===== config.mk =====
export PLATFORM = ihp-sg13g2
export DESIGN_NAME = stack_seq
export DESIGN_NICKNAME = d
export VERILOG_FILES = /design/src/rtl/stack_seq.sv
export SDC_FILE = /design/constraint.sdc
export NUM_CORES = 1
export LEC_CHECK = 0
export BUFFER_PORTS_ARGS = -buffer_cell sg13g2_buf_2
export CORE_MARGIN = 20
export CORE_UTILIZATION = 30
export CTS_BUF_LIST = sg13g2_buf_8
export CTS_CLUSTER_DIAMETER = 50
export CTS_CLUSTER_SIZE = 7
export DETAILED_ROUTE_END_ITERATION = 7
export PLACE_DENSITY = 0.61
export SLEW_MARGIN = 0
export SYNTH_ARGS = -nofsm -noshare
export SYNTH_HDL_FRONTEND = slang
export SYNTH_SLANG_ARGS = --single-unit

===== constraint.sdc =====
create_clock -name clock -period 1.3 [get_ports clock]
set_input_delay 0.065 -clock clock [delete_from_list [all_inputs] [get_ports clock]]
set_output_delay 0.065 -clock clock [all_outputs]
set_load 0.05 [all_outputs]

===== src/rtl/stack_seq.sv =====
// Stack transfer sequencer: one 16-bit PUSH/POP becomes two byte memory cycles
// with SP inc/dec commands. Optional bounds checking under STACK_SEQ_BOUNDS_EN.
module stack_seq #(
  parameter logic [2:0] SP_SEL_HOLD = 3'd0,
  parameter logic [2:0] SP_SEL_INCR = 3'd1,
  parameter logic [2:0] SP_SEL_DECR = 3'd2
`ifdef STACK_SEQ_BOUNDS_EN
  ,
  parameter logic [15:0] STACK_LOW  = 16'hC000,
  parameter logic [15:0] STACK_HIGH = 16'hFFFE
`endif
) (
  input  logic        clock,
  input  logic        reset,
  input  logic        req_valid,
  input  logic        req_pop,
  input  logic [15:0] req_data,
  output logic        req_ready,
  input  logic [15:0] sp,
  output logic [2:0]  sp_sel,
  output logic [15:0] mem_addr,
  output logic [7:0]  mem_wdata,
  output logic        mem_rd,
  output logic        mem_wr,
  input  logic        mem_ready,
  input  logic [7:0]  mem_rdata,
  output logic        rsp_valid,
  output logic [15:0] rsp_data,
  output logic        stack_fault
);

  typedef enum logic [2:0] {
    IDLE    = 3'd0,
    PUSH_HI = 3'd1,
    PUSH_LO = 3'd2,
    POP_LO  = 3'd3,
    POP_HI  = 3'd4
  } state_t;

  typedef struct packed {
    logic        valid;
    logic [15:0] data;
  } rsp_t;

  state_t      state, state_nxt;
  logic [15:0] wdata_q;
  logic [7:0]  lo_q;
  rsp_t        rsp_q;
  logic        accept;
  logic        reject;
  logic        take;

  assign accept = req_valid && req_ready;

`ifdef STACK_SEQ_BOUNDS_EN
  logic fault_q;

  // Limits are checked against the SP seen at accept, before any update.
  assign reject = accept && (req_pop ? (sp > (STACK_HIGH - 16'd2))
                                     : (sp < (STACK_LOW + 16'd2)));

  always_ff @(posedge clock or negedge reset) begin
    if (!reset) fault_q <= 1'b0;
    else        fault_q <= reject;
  end

  assign stack_fault = fault_q;
`else
  assign reject      = 1'b0;
  assign stack_fault = 1'b0;
`endif

  assign take = accept && !reject;

  always_ff @(posedge clock or negedge reset) begin
    if (!reset) state <= IDLE;
    else        state <= state_nxt;
  end

  always_comb begin
    state_nxt = state;
    case (state)
      IDLE:    if (take)      state_nxt = req_pop ? POP_LO : PUSH_HI;
      PUSH_HI: if (mem_ready) state_nxt = PUSH_LO;
      PUSH_LO: if (mem_ready) state_nxt = IDLE;
      POP_LO:  if (mem_ready) state_nxt = POP_HI;
      POP_HI:  if (mem_ready) state_nxt = IDLE;
      default:                state_nxt = IDLE;
    endcase
  end

  always_comb begin
    req_ready = (state == IDLE);
    sp_sel    = SP_SEL_HOLD;
    mem_addr  = 16'h0000;
    mem_wdata = 8'h00;
    mem_rd    = 1'b0;
    mem_wr    = 1'b0;
    case (state)
      IDLE: begin
        // PUSH pre-decrements so the first byte lands at SP-1.
        if (take && !req_pop) sp_sel = SP_SEL_DECR;
      end
      PUSH_HI: begin
        mem_wr    = 1'b1;
        mem_addr  = sp;
        mem_wdata = wdata_q[15:8];
        if (mem_ready) sp_sel = SP_SEL_DECR;
      end
      PUSH_LO: begin
        mem_wr    = 1'b1;
        mem_addr  = sp;
        mem_wdata = wdata_q[7:0];
      end
      POP_LO, POP_HI: begin
        mem_rd   = 1'b1;
        mem_addr = sp;
        if (mem_ready) sp_sel = SP_SEL_INCR;
      end
      default: ;
    endcase
  end

  always_ff @(posedge clock or negedge reset) begin
    if (!reset) begin
      wdata_q <= 16'h0000;
      lo_q    <= 8'h00;
      rsp_q   <= '0;
    end else begin
      if (take) wdata_q <= req_data;
      if (state == POP_LO && mem_ready) lo_q <= mem_rdata;
      rsp_q.valid <= mem_ready && (state == PUSH_LO || state == POP_HI);
      if (state == POP_HI && mem_ready) rsp_q.data <= {mem_rdata, lo_q};
    end
  end

  assign rsp_valid = rsp_q.valid;
  assign rsp_data  = rsp_q.data;

endmodule


Word level (Yosys, flattened, before mapping)
Index checks and enable logic that the tools add are counted. W data, S select, Z words.

Flip-flop bits (word level): 44. Bits in latches: 0. Memory bits (writable): 0. Memory bits (read-only): 0. Bits of input ports: 45. Output and inout bits: 48. Logic and storage cells: 40. Memories: 0.

$add $sub $neg: 0. $mul: 0. Divide/modulo/power cells: 0. Order comparisons: 0. Equal/unequal tests: 8. Shift operators: 0. Mux-type cells: 14. Bitwise gates (word level): 0. Reductions and logical operators: 13.

Operators by type and width (number): $mux W16 (1); $pmux W8 S2 (1); $mux W3 (4); $pmux W3 S4 (1); $eq A3 B2 Y1 const B (2); $mux W2 (3); $pmux W2 S3 (1); $reduce_or A2 Y1 (3); $logic_and A1 B1 Y1 (5); $ne A2 B1 Y1 const B (2); $ne A2 B2 Y1 const B (2); $reduce_and A4 Y1 (1); $reduce_or A4 Y1 (1); $eq A3 B1 Y1 const B (1); $eq A3 B3 Y1 const B (1); $logic_not A3 Y1 (1); $mux W1 (3); $logic_not A1 Y1 (1); $logic_or A1 B1 Y1 (1).

Logic depth before layout (Yosys ltp)
Gate-level depths: netlist (run 1).

Depth in word-level cells: 5. Mapped depth: 6. Gate-level depth less buffers: 3.

Least setup slack after synthesis (run 1)
OpenSTA, ideal clock, no wires.

Kind: register to register. Start point: register state[1]. End point: register wdata_q[10]. Setup time: 118 ps. Arrival: 1085 ps. Required time: 1182 ps. Slack: 97 ps. Stages on the path, launching flop included: 6. Buffers on the path: 2. Clock period less this slack: 1203 ps. Cell sequence: dfrbpq_1 > buf_16 > nor3_2 > nand2_2 > buf_8 > mux2_1.

Cells in the longest elaborated chain, start to end: 2.

Ends and longest elaborated chain: start: declaration (RTL line 45) `state_t state, state_nxt;`; start signal: assignment (RTL line 77) `else state <= state_nxt;`; $logic_not A3 Y1 (RTL line 93) `req_ready = (state == IDLE);`; named net req_ready (RTL line 18) `output logic req_ready,`; $logic_and A1 B1 Y1 (RTL line 53) `assign accept = req_valid && req_ready;`; end signal: assignment (RTL line 130) `if (take) wdata_q <= req_data;`; end: declaration (RTL line 46) `logic [15:0] wdata_q;`.

The timed path passes the listed nets, and every way through them passes these cells. A chain may end at the register's enable or synchronous reset.

Worst setup path in the final report (run 1)
Start point: register state[1]. End point: output mem_addr[10].

Cells in the longest elaborated chain, start to end: 3. Elaborated cells on any way between the ends: 6. Classes of those cells: eq/ne (4); mux (1); reduce/logical (1).

Ends and longest elaborated chain: $eq A3 B2 Y1 (tied with other cells) (RTL line 99) `case (state)`; $reduce_or A4 Y1 (no line) *; $mux W16 * (RTL line 99); end: declaration (RTL line 21) `output logic [15:0] mem_addr,`.

Every way passes the cells marked *; elsewhere a longest branch is shown, timed or not.

==> impl_metrics.env, run 1 <==
export IMPL_fin_skew_ns=0.00190
export IMPL_seqPwrFrac_pct=44.0
export IMPL_clock_sinks=44
export IMPL_top_layer="Metal4"
export IMPL_place_area_um2=4450
export IMPL_yosys_register_bits=44
export IMPL_die_area_um2=22600
export IMPL_setup_tns_ns=0
export IMPL_cts_made_buffers=9
export IMPL_nNetsFinal=320
export IMPL_setup_ws_ns=0.105
export IMPL_crit_arrival_ns=1.13
export IMPL_min_period_ns=1.20
export IMPL_dr_wl_metal3_mm=3.43
export IMPL_drv_fanout=0
export IMPL_gp_congestion=0.531
export IMPL_syn_avg_cell_area_um2=23.3
export IMPL_grt_usage_pct=4.82
export IMPL_grt_pass1_vias=1598
export IMPL_pin_count=93
export IMPL_syn_to_final_growth_pct=29.5
export IMPL_cts_tree="done"
export IMPL_initialDrtViolationCount=52
export IMPL_wl_per_cell_um=28.4
export IMPL_critical_path_slowest_cell="dfrbpq_1"
export IMPL_peakVddDrop_uv=11000
export IMPL_cp_required_ns=1.24
export IMPL_grt_antenna_before_repair=0
export IMPL_powerDensity_nw_per_um2=1410
export IMPL_cts_max_level=3
export IMPL_netlist_instances=157
export IMPL_startpoint_type="flip-flop"
export IMPL_diodes=0
export IMPL_fmax_mhz=837
export IMPL_clock_latency_ns=0.17
export IMPL_io_buffers=90
export IMPL_wl_metal4_um=59
export IMPL_clockBufferDepth=2
export IMPL_die_w_um=150
export IMPL_p_comb_share_pct=43.2
export IMPL_path_clk_slew_ns=0.03
export IMPL_setup_viol=0
export IMPL_p_leak_nw=461
export IMPL_clockRootBuffer="buf_8"
export IMPL_grt_overflow_total=0
export IMPL_dp_slack_ns=0.225
export IMPL_cp_common_cell="buf_1"
export IMPL_path_buf_inv=3
export IMPL_num_rows=28
export IMPL_core_um2=11600
export IMPL_hold_viol_final=0
export IMPL_final_period_utilization_pct=91.9
export IMPL_final_area_um2=4740
export IMPL_worstMarginPinSlew_ns=0.228
export IMPL_switching_power_w=0.00239
export IMPL_drtPass1Iterations=4
export IMPL_hp_class="input pin to flip-flop"
export IMPL_p_clk_share_pct=12.8
export IMPL_crit_chain="nor2_2 > xnor2_1 > buf_1 > buf_1 > and2_1 > buf_2"
export IMPL_worstHoldStart="req_data[5]"
export IMPL_slew_headroom_pct=90.9
export IMPL_grt_pass1_wl_mm=11.3
export IMPL_drc=0
export IMPL_crit_fanout=6
export IMPL_critical_path_top_delay_family="buffers and inverters"
export IMPL_drive_above_1_share_pct=37.9
export IMPL_via_per_inst=5.37
export IMPL_wl_mm=7.86
export IMPL_wl_metal2_mm=4.36
export IMPL_yosys_warnings=1
export IMPL_p_int_w=0.00429
export IMPL_worstSetupEndpointType="primary output"
export IMPL_swShare_pct=35.8
export IMPL_yosysSeqAreaShare_pct=58.9
export IMPL_status="completed"
export IMPL_slew_violations=0
export IMPL_die_h_um=150
export IMPL_drtAntennaViolNets=0
export IMPL_critPathMaxStageDelay_ns=0.22
export IMPL_rsz0062_at_grt="false"
export IMPL_start_util_pct=31.4
export IMPL_maxCapViolations=0
export IMPL_crit_start="state[1]"
export IMPL_vias=1488
export IMPL_grt_max_degree=9
export IMPL_critical_path_class="flip-flop to primary output"
export IMPL_dpl_hpwl_mm=6.31
export IMPL_synth_distinct_cells=25
export IMPL_reg2reg_from="state[1]"
export IMPL_syn_area_um2=3660
export IMPL_tap_cells=0
[cell families (layout without fill, tap and decap cells)]
logic type      after synthesis  count (layout)  synth area share (%)
other cells                   1               2                 0.198
simple gates                 42              42                  10.3
xor+xnor                      2               2                 0.794
mux                          40              40                  19.8
compound gates               14              14                  4.16
buf+inv                      14             133                  5.75
flops                        44              44                  58.9
[layout by cell type, fill, tap and decap left out, types with 3 or more instances in the layout]
cell / n
inv_1: 7
dfrbpq_1: 44
mux2_1: 40
and2_1: 16
buf_1: 25
a22oi_1: 11
buf_8: 10
nor2_1: 12
nor2b_1: 3
buf_2: 91
[flip-flops by register name (all words and copies together) (netlist names)]
| signal | count |
|---|---|
| rsp_valid | 1 |
| state | 3 |
| wdata_q | 16 |
| lo_q | 8 |
| rsp_data | 16 |
[final cells by class]
cell class / instances / area (um^2)
Sequential cell: 44 / 2160
Multi-Input combinational cell: 98 / 1280
Inverter: 3 / 16.3
Fill cell: 723 / 6900
Clock buffer: 9 / 212
Timing Repair Buffer: 117 / 1030
Clock inverter: 4 / 21.8
Tie cell: 2 / 14.5
[stage by stage]
step                std cells  hold slack [ns]  total power (W)  utilization [%]
global route              277           0.0672          0.00697             40.7
CTS                       270           0.0742          0.00666             40.3
floorplan                 158            0.146          0.00508                -
global placement          257            0.258          0.00577             38.2
detailed placement        257            0.259          0.00579             38.2
finish                    277           0.0834          0.00668             40.7
[Yosys cell counts]
library cell / count / area (um^2)
nor2b_1: 3 / 27.2
nand3_1: 1 / 9.07
a22oi_1: 11 / 119
buf_4: 1 / 14.5
nor3_1: 2 / 18.1
nand2_2: 1 / 10.9
buf_8: 4 / 94.3
nor3_2: 1 / 16.3
nor2b_2: 1 / 12.7
and3_1: 2 / 25.4
buf_16: 1 / 45.4
dfrbpq_1: 44 / 2160
buf_2: 2 / 18.1
o21ai_1: 1 / 9.07
and2_1: 16 / 145
nand2_1: 2 / 14.5
inv_1: 3 / 16.3
buf_1: 3 / 21.8
a21oi_1: 1 / 9.07
mux2_1: 40 / 726
tielo: 1 / 7.26
nor2_1: 12 / 87.1
nor2_2: 1 / 10.9
a221oi_1: 1 / 14.5
xnor2_1: 2 / 29.0
[repair_timing]
| item | CTS | global route |
|---|---|---|
| setup endpoints to repair | 0 | 13 |
| gates resized for setup | 0 | 1 |
| hold buffers | 0 | 0 |
| setup buffers | 0 | 7 |
| hold endpoints to repair | 0 | 0 |
[worst register-to-register path: stages, from the launching register on]
cell      delay [ns]
dfrbpq_1        0.22
nor2_2          0.12
buf_1           0.10
and3_1          0.27
buf_8           0.15
mux2_1          0.16
[path summary, 6_finish.rpt]
check                          endpoint  slack, ns  depth (start not counted)
max                        mem_addr[10]       0.10                          6
min reg2reg                  wdata_q[7]       0.31                          1
min                          wdata_q[5]       0.08                          2
min in group asynchronous    wdata_q[3]       0.14                          1
max in group asynchronous   wdata_q[15]       0.88                          2
max reg2reg                rsp_data[13]       0.15                          5
[power groups by stage]
stage / registers, W / clock network, W / logic, W
global route: 0.00299 / 0.000919 / 0.00306
global placement: 0.00295 / 0 / 0.00282
finish: 0.00294 / 0.000856 / 0.00289
detailed placement: 0.00295 / 0 / 0.00284
CTS: 0.00295 / 0.000874 / 0.00284
floorplan: 0.00323 / 0 / 0.00185
[layer usage]
| metal | vias up | global-route usage (%) |
|---|---|---|
| Metal2 | 656 | 12.1 |
| Metal4 | 0 | 0 |
| Metal1 | 812 | - |
| Metal3 | 20 | 7.66 |
| Metal5 | - | 0 |
(Power assumes the default switching activity.)
==> run 2: changes to the inputs <==
Settings changed: CORE_UTILIZATION 30 to 50, PLACE_DENSITY 0.61 to 0.9.
==> run 2 against run 1 <==
Against the previous run:
- via count is 0.54% higher
- setup slack worse by 0.062 ns
- register-to-register slack better by 0.02 ns
- global-route usage is 2.0 points higher
- sequential cell count stayed put
- critical path depth stayed put
- critical endpoint is now mem_addr[9]
- largest cell class unchanged
- critical path type unchanged
- largest power group unchanged
- clock skew hardly changed
==> impl_metrics.env, run 2 (synthesis results as in run 1) <==
export IMPL_pin_count=93
export IMPL_io_buffers=90
export IMPL_layout_common_cells="92 x buf_2, 44 x dfrbpq_1, 40 x mux2_1, 20 x buf_1, 16 x and2_1"
export IMPL_utilization_pct=70.0
export IMPL_crit_arrival_ns=1.19
export IMPL_die_area_um2=15800
export IMPL_num_rows=21
export IMPL_reg2reg_from="state[1]"
export IMPL_dpl_hpwl_mm=6.38
export IMPL_clockBufferDepth=2
export IMPL_drive_above_1_share_pct=39.1
export IMPL_die_h_um=126
export IMPL_drv_fanout=0
export IMPL_min_period_ns=1.26
export IMPL_final_cells=274
export IMPL_gp_congestion=0.542
export IMPL_worstSetupEndpointType="primary output"
export IMPL_crit_start="state[1]"
export IMPL_clock_latency_ns=0.17
export IMPL_grt_usage_pct=6.84
export IMPL_grt_pass1_wl_mm=11.5
export IMPL_dp_cells=258
export IMPL_grt_max_degree=9
export IMPL_start_util_pct=54.2
export IMPL_clock_sinks=44
export IMPL_maxCapViolations=0
export IMPL_slew_headroom_pct=91.1
export IMPL_reg2regPathDepth=5
export IMPL_nNetsFinal=317
export IMPL_vias=1496
export IMPL_hp_class="input pin to flip-flop"
export IMPL_core_um2=6740
export IMPL_crit_end="mem_addr[9]"
export IMPL_startpoint_type="flip-flop"
export IMPL_hold_viol_final=0
export IMPL_clockRootBuffer="buf_8"
export IMPL_drtAntennaViolNets=0
export IMPL_drc=0
export IMPL_peakVddDrop_uv=21800
export IMPL_fmax_mhz=796
export IMPL_rsz0062_at_grt="true"
export IMPL_diodes=0
export IMPL_critical_path_class="flip-flop to primary output"
export IMPL_grt_antenna_before_repair=0
export IMPL_via_per_inst=5.46
export IMPL_final_period_utilization_pct=96.7
export IMPL_setup_viol=0
export IMPL_status="completed"
export IMPL_r2r_end="wdata_q[8]"
export IMPL_initialDrtViolationCount=69
export IMPL_p_leak_nw=164
export IMPL_wl_mm=7.72
export IMPL_slew_violations=0
export IMPL_drtPass1Iterations=4
export IMPL_wl_per_cell_um=28.2
export IMPL_cp_required_ns=1.24
export IMPL_powerDensity_nw_per_um2=1410
export IMPL_path_clk_slew_ns=0.03
export IMPL_fin_skew_ns=0.00240
export IMPL_worstMarginPinSlew_ns=0.224
export IMPL_ff2ff_setup_slack_ns=0.17
export IMPL_cts_tree="done"
export IMPL_tap_cells=0
export IMPL_cts_max_level=3
export IMPL_syn_to_final_growth_pct=29.1
export IMPL_crit_fanout=5
export IMPL_grt_overflow_total=0
export IMPL_die_w_um=126
export IMPL_layout_commonest_cell="buf_2"
export IMPL_grt_pass1_vias=1534
export IMPL_cts_made_buffers=9
==> run 2: changes by cell type in the layout (fill, tap and decap cells not counted) <==
cell	change
buf_1	-5
buf_2	+1
buf_4	+1
==> run 2: worst min path at each step <==
stage	startpoint	end	slack (ns)	cells after the start
after floorplan	mem_ready	state[2]	0.15	1
after global placement	req_data[9]	wdata_q[9]	0.26	2
after detailed placement	req_data[7]	wdata_q[7]	0.26	2
after CTS	req_data[7]	wdata_q[7]	0.08	2
after global routing	req_data[7]	wdata_q[7]	0.08	2
final	req_data[7]	wdata_q[7]	0.09	2
==> run 2: final cells by class <==
cell class / count / area (um^2)
sequential: 44 / 2160
fill: 305 / 2020
multi-input combinational: 98 / 1280
timing repair buffer: 114 / 1020
clock buffer: 9 / 212
clock inverter: 4 / 21.8
inverter: 3 / 16.3
tie: 2 / 14.5
==> run 2: per-layer routing <==
layer | GRT usage (%) | up-vias | routed length [um]
Metal4 | 0 | 0 | 0
Metal5 | 0 | - | 0
Metal2 | 18.7 | 682 | 4600
Metal3 | 9.83 | 0 | 3120
Metal1 | - | 814 | -
==> run 2: repair_timing <==
| item | 4_1_cts | 5_1_grt |
|---|---|---|
| hold buffers | 0 | 0 |
| gates resized for setup | 0 | 3 |
| setup endpoints to repair | 0 | 14 |
| setup buffers | 0 | 3 |
| endpoints found under the hold margin | 0 | 0 |
==> run 2: power by group <==
group | total (W) | internal (W) | switching, W
Combinational | 0.00290 | 0.00106 | 0.00184
Clock | 0.000843 | 0.000517 | 0.000326
Sequential | 0.00293 | 0.00271 | 0.000223
Total | 0.00667 | 0.00428 | 0.00239
==> run 2: worst max-delay path, cell delays in order, from the launching register on <==
cell	delay, ns
dfrbpq_1	0.22
nor2_2	0.12
xnor2_1	0.22
buf_1	0.12
buf_1	0.09
and2_1	0.10
buf_2	0.15
==> run 2: through the flow <==
step                total power [W]  setup TNS [ns]  worst slack [ns]  instance area [um^2]  hold WS [ns]
floorplan                   0.00508               0            0.0970                  3670         0.146
global placement            0.00573               0             0.229                  4460         0.258
detailed placement          0.00580               0             0.183                  4460         0.258
CTS                         0.00665               0            0.0305                  4690        0.0781
global route                0.00694          -0.124           -0.0442                  4720        0.0751
finish                      0.00667               0            0.0430                  4720        0.0867
==> run 3: changes to the inputs <==
Settings changed: SETUP_SLACK_MARGIN set to 0.05.
==> run 3 against run 2 <==
Against the previous run:
- setup slack improved by 0.073 ns
- core utilization fell by 0.27 points
- sequential cell count stayed put
- final area down 0.38%
- sequential share of layout area grew 0.18 points
- combinational power down 1%
- critical endpoint is now mem_wdata[2]
- total power decreased by 0.54%
- cell count fell by 0.73%
- via count hardly changed
- non-clock buffer count down 2
==> impl_metrics.env, run 3 (synthesis results as in run 1) <==
export IMPL_critPathMaxStageDelay_ns=0.20
export IMPL_wl_per_cell_um=28.1
export IMPL_setup_ws_ns=0.116
export IMPL_worstMarginPinSlew_ns=0.224
export IMPL_die_w_um=126
export IMPL_crit_arrival_ns=1.12
export IMPL_die_area_um2=15800
export IMPL_wl_mm=7.64
export IMPL_clockBufferDepth=2
export IMPL_drv_fanout=0
export IMPL_grt_antenna_before_repair=0
export IMPL_crit_chain="buf_1 > nor2b_2 > buf_2 > a22oi_1 > nor2_1 > buf_2"
export IMPL_pin_count=93
export IMPL_wl_metal2_mm=4.49
export IMPL_clockRootBuffer="buf_8"
export IMPL_cp_required_ns=1.24
export IMPL_grt_overflow_total=0
export IMPL_grt_max_degree=9
export IMPL_setup_tns_ns=0
export IMPL_reg2regPathDepth=5
export IMPL_path_clk_slew_ns=0.03
export IMPL_final_period_utilization_pct=91.1
export IMPL_gp_congestion=0.542
export IMPL_grt_pass1_wl_mm=11.5
export IMPL_min_period_ns=1.18
export IMPL_reg2reg_from="state[1]"
export IMPL_status="completed"
export IMPL_fmax_mhz=845
export IMPL_critical_path_class="flip-flop to primary output"
export IMPL_drc=0
export IMPL_critical_path_slowest_cell="dfrbpq_1"
export IMPL_diodes=0
export IMPL_clock_latency_ns=0.17
export IMPL_worstSetupEndpointType="primary output"
export IMPL_final_cells=272
export IMPL_startpoint_type="flip-flop"
export IMPL_via_per_inst=5.50
export IMPL_core_um2=6740
export IMPL_grt_pass1_vias=1539
export IMPL_cts_tree="done"
export IMPL_grt_usage_pct=6.86
export IMPL_layout_commonest_cell="buf_2"
export IMPL_start_util_pct=54.2
export IMPL_io_buffers=90
export IMPL_drtPass1Iterations=4
export IMPL_r2r_end="wdata_q[8]"
export IMPL_dr_wl_metal3_mm=3.12
export IMPL_powerDensity_nw_per_um2=1410
export IMPL_vias=1497
export IMPL_syn_to_final_growth_pct=28.6
export IMPL_fill_cells=305
export IMPL_initialDrtViolationCount=53
export IMPL_dpl_hpwl_mm=6.38
export IMPL_rsz0062_at_grt="true"
export IMPL_cts_hold_buf=0
export IMPL_dp_cells=258
export IMPL_fin_skew_ns=0.00222
export IMPL_nNetsFinal=315
export IMPL_drtAntennaViolNets=0
export IMPL_p_leak_nw=165
export IMPL_cts_made_buffers=9
export IMPL_peakVddDrop_uv=21600
export IMPL_layout_common_cells="94 x buf_2, 44 x dfrbpq_1, 40 x mux2_1, 17 x buf_1, 16 x and2_1"
export IMPL_hp_class="input pin to flip-flop"
export IMPL_drive_above_1_share_pct=39.7
export IMPL_maxCapViolations=0
export IMPL_crit_end="mem_wdata[2]"
export IMPL_wl_metal4_um=28
export IMPL_crit_fanout=7
export IMPL_clock_sinks=44
export IMPL_crit_start="state[0]"
export IMPL_num_rows=21
export IMPL_cp_common_cell="buf_2"
export IMPL_hold_viol_final=0
export IMPL_die_h_um=126
export IMPL_ff2ff_setup_slack_ns=0.19
export IMPL_tap_cells=0
export IMPL_cts_max_level=3
export IMPL_slew_violations=0
export IMPL_slew_headroom_pct=91.1
export IMPL_dp_slack_ns=0.183
export IMPL_setup_viol=0
run 3: how the worst min path moves through the flow:
stage,start,to,cells past startpoint
2_1_floorplan,mem_ready,state[2],1
3_3_place_gp,req_data[9],wdata_q[9],2
3_5_place_dp,req_data[7],wdata_q[7],2
4_1_cts,req_data[7],wdata_q[7],2
5_1_grt,req_data[7],wdata_q[7],2
6_report,req_data[7],wdata_q[7],2
run 3: cell type report:
type                            instances  area, um^2  share of cell area [%]
Sequential cell                        44        2160                    45.8
Multi-Input combinational cell         98        1280                    27.3
Timing Repair Buffer                  112        1000                    21.2
Clock buffer                            9         212                    4.51
Clock inverter                          4        21.8                   0.463
Inverter                                3        16.3                   0.347
Tie cell                                2        14.5                   0.309
run 3: stage by stage:
stage	total power, W	hold WS, ns	area, um^2	utilization (%)
after floorplan	0.00508	0.146	3670	-
after global placement	0.00573	0.258	4460	66.1
after detailed placement	0.00580	0.258	4460	66.1
after CTS	0.00667	0.0781	4700	69.7
after global routing	0.00690	0.0751	4700	69.8
final	0.00664	0.0863	4700	69.8
run 3: critical path, delay by kind of cell, from the launching register on:
kind | cells | cell delay [ns]
AND/OR/NAND/NOR | 2 | 0.23
buffers and inverters | 3 | 0.43
AO/OA/AOI/OAI | 1 | 0.09
flip-flops | 1 | 0.20
run 3: metal layers:
metal	global-route usage [%]	part of all wire (%)
Metal2	18.7	59
Metal3	9.85	41
Metal4	0	0.37
Metal5	0	0
run 3: report_power, final:
part	internal, W	total [W]	switching (W)
Combinational	0.00104	0.00286	0.00182
Sequential	0.00271	0.00293	0.000224
Clock	0.000517	0.000844	0.000327
Total	0.00426	0.00664	0.00237
run 3: timing repair:
item	CTS	global route
gates resized for setup	1	2
setup buffers	1	0
pin swaps	1	0
gates cloned	0	0
setup endpoints to repair	9	15
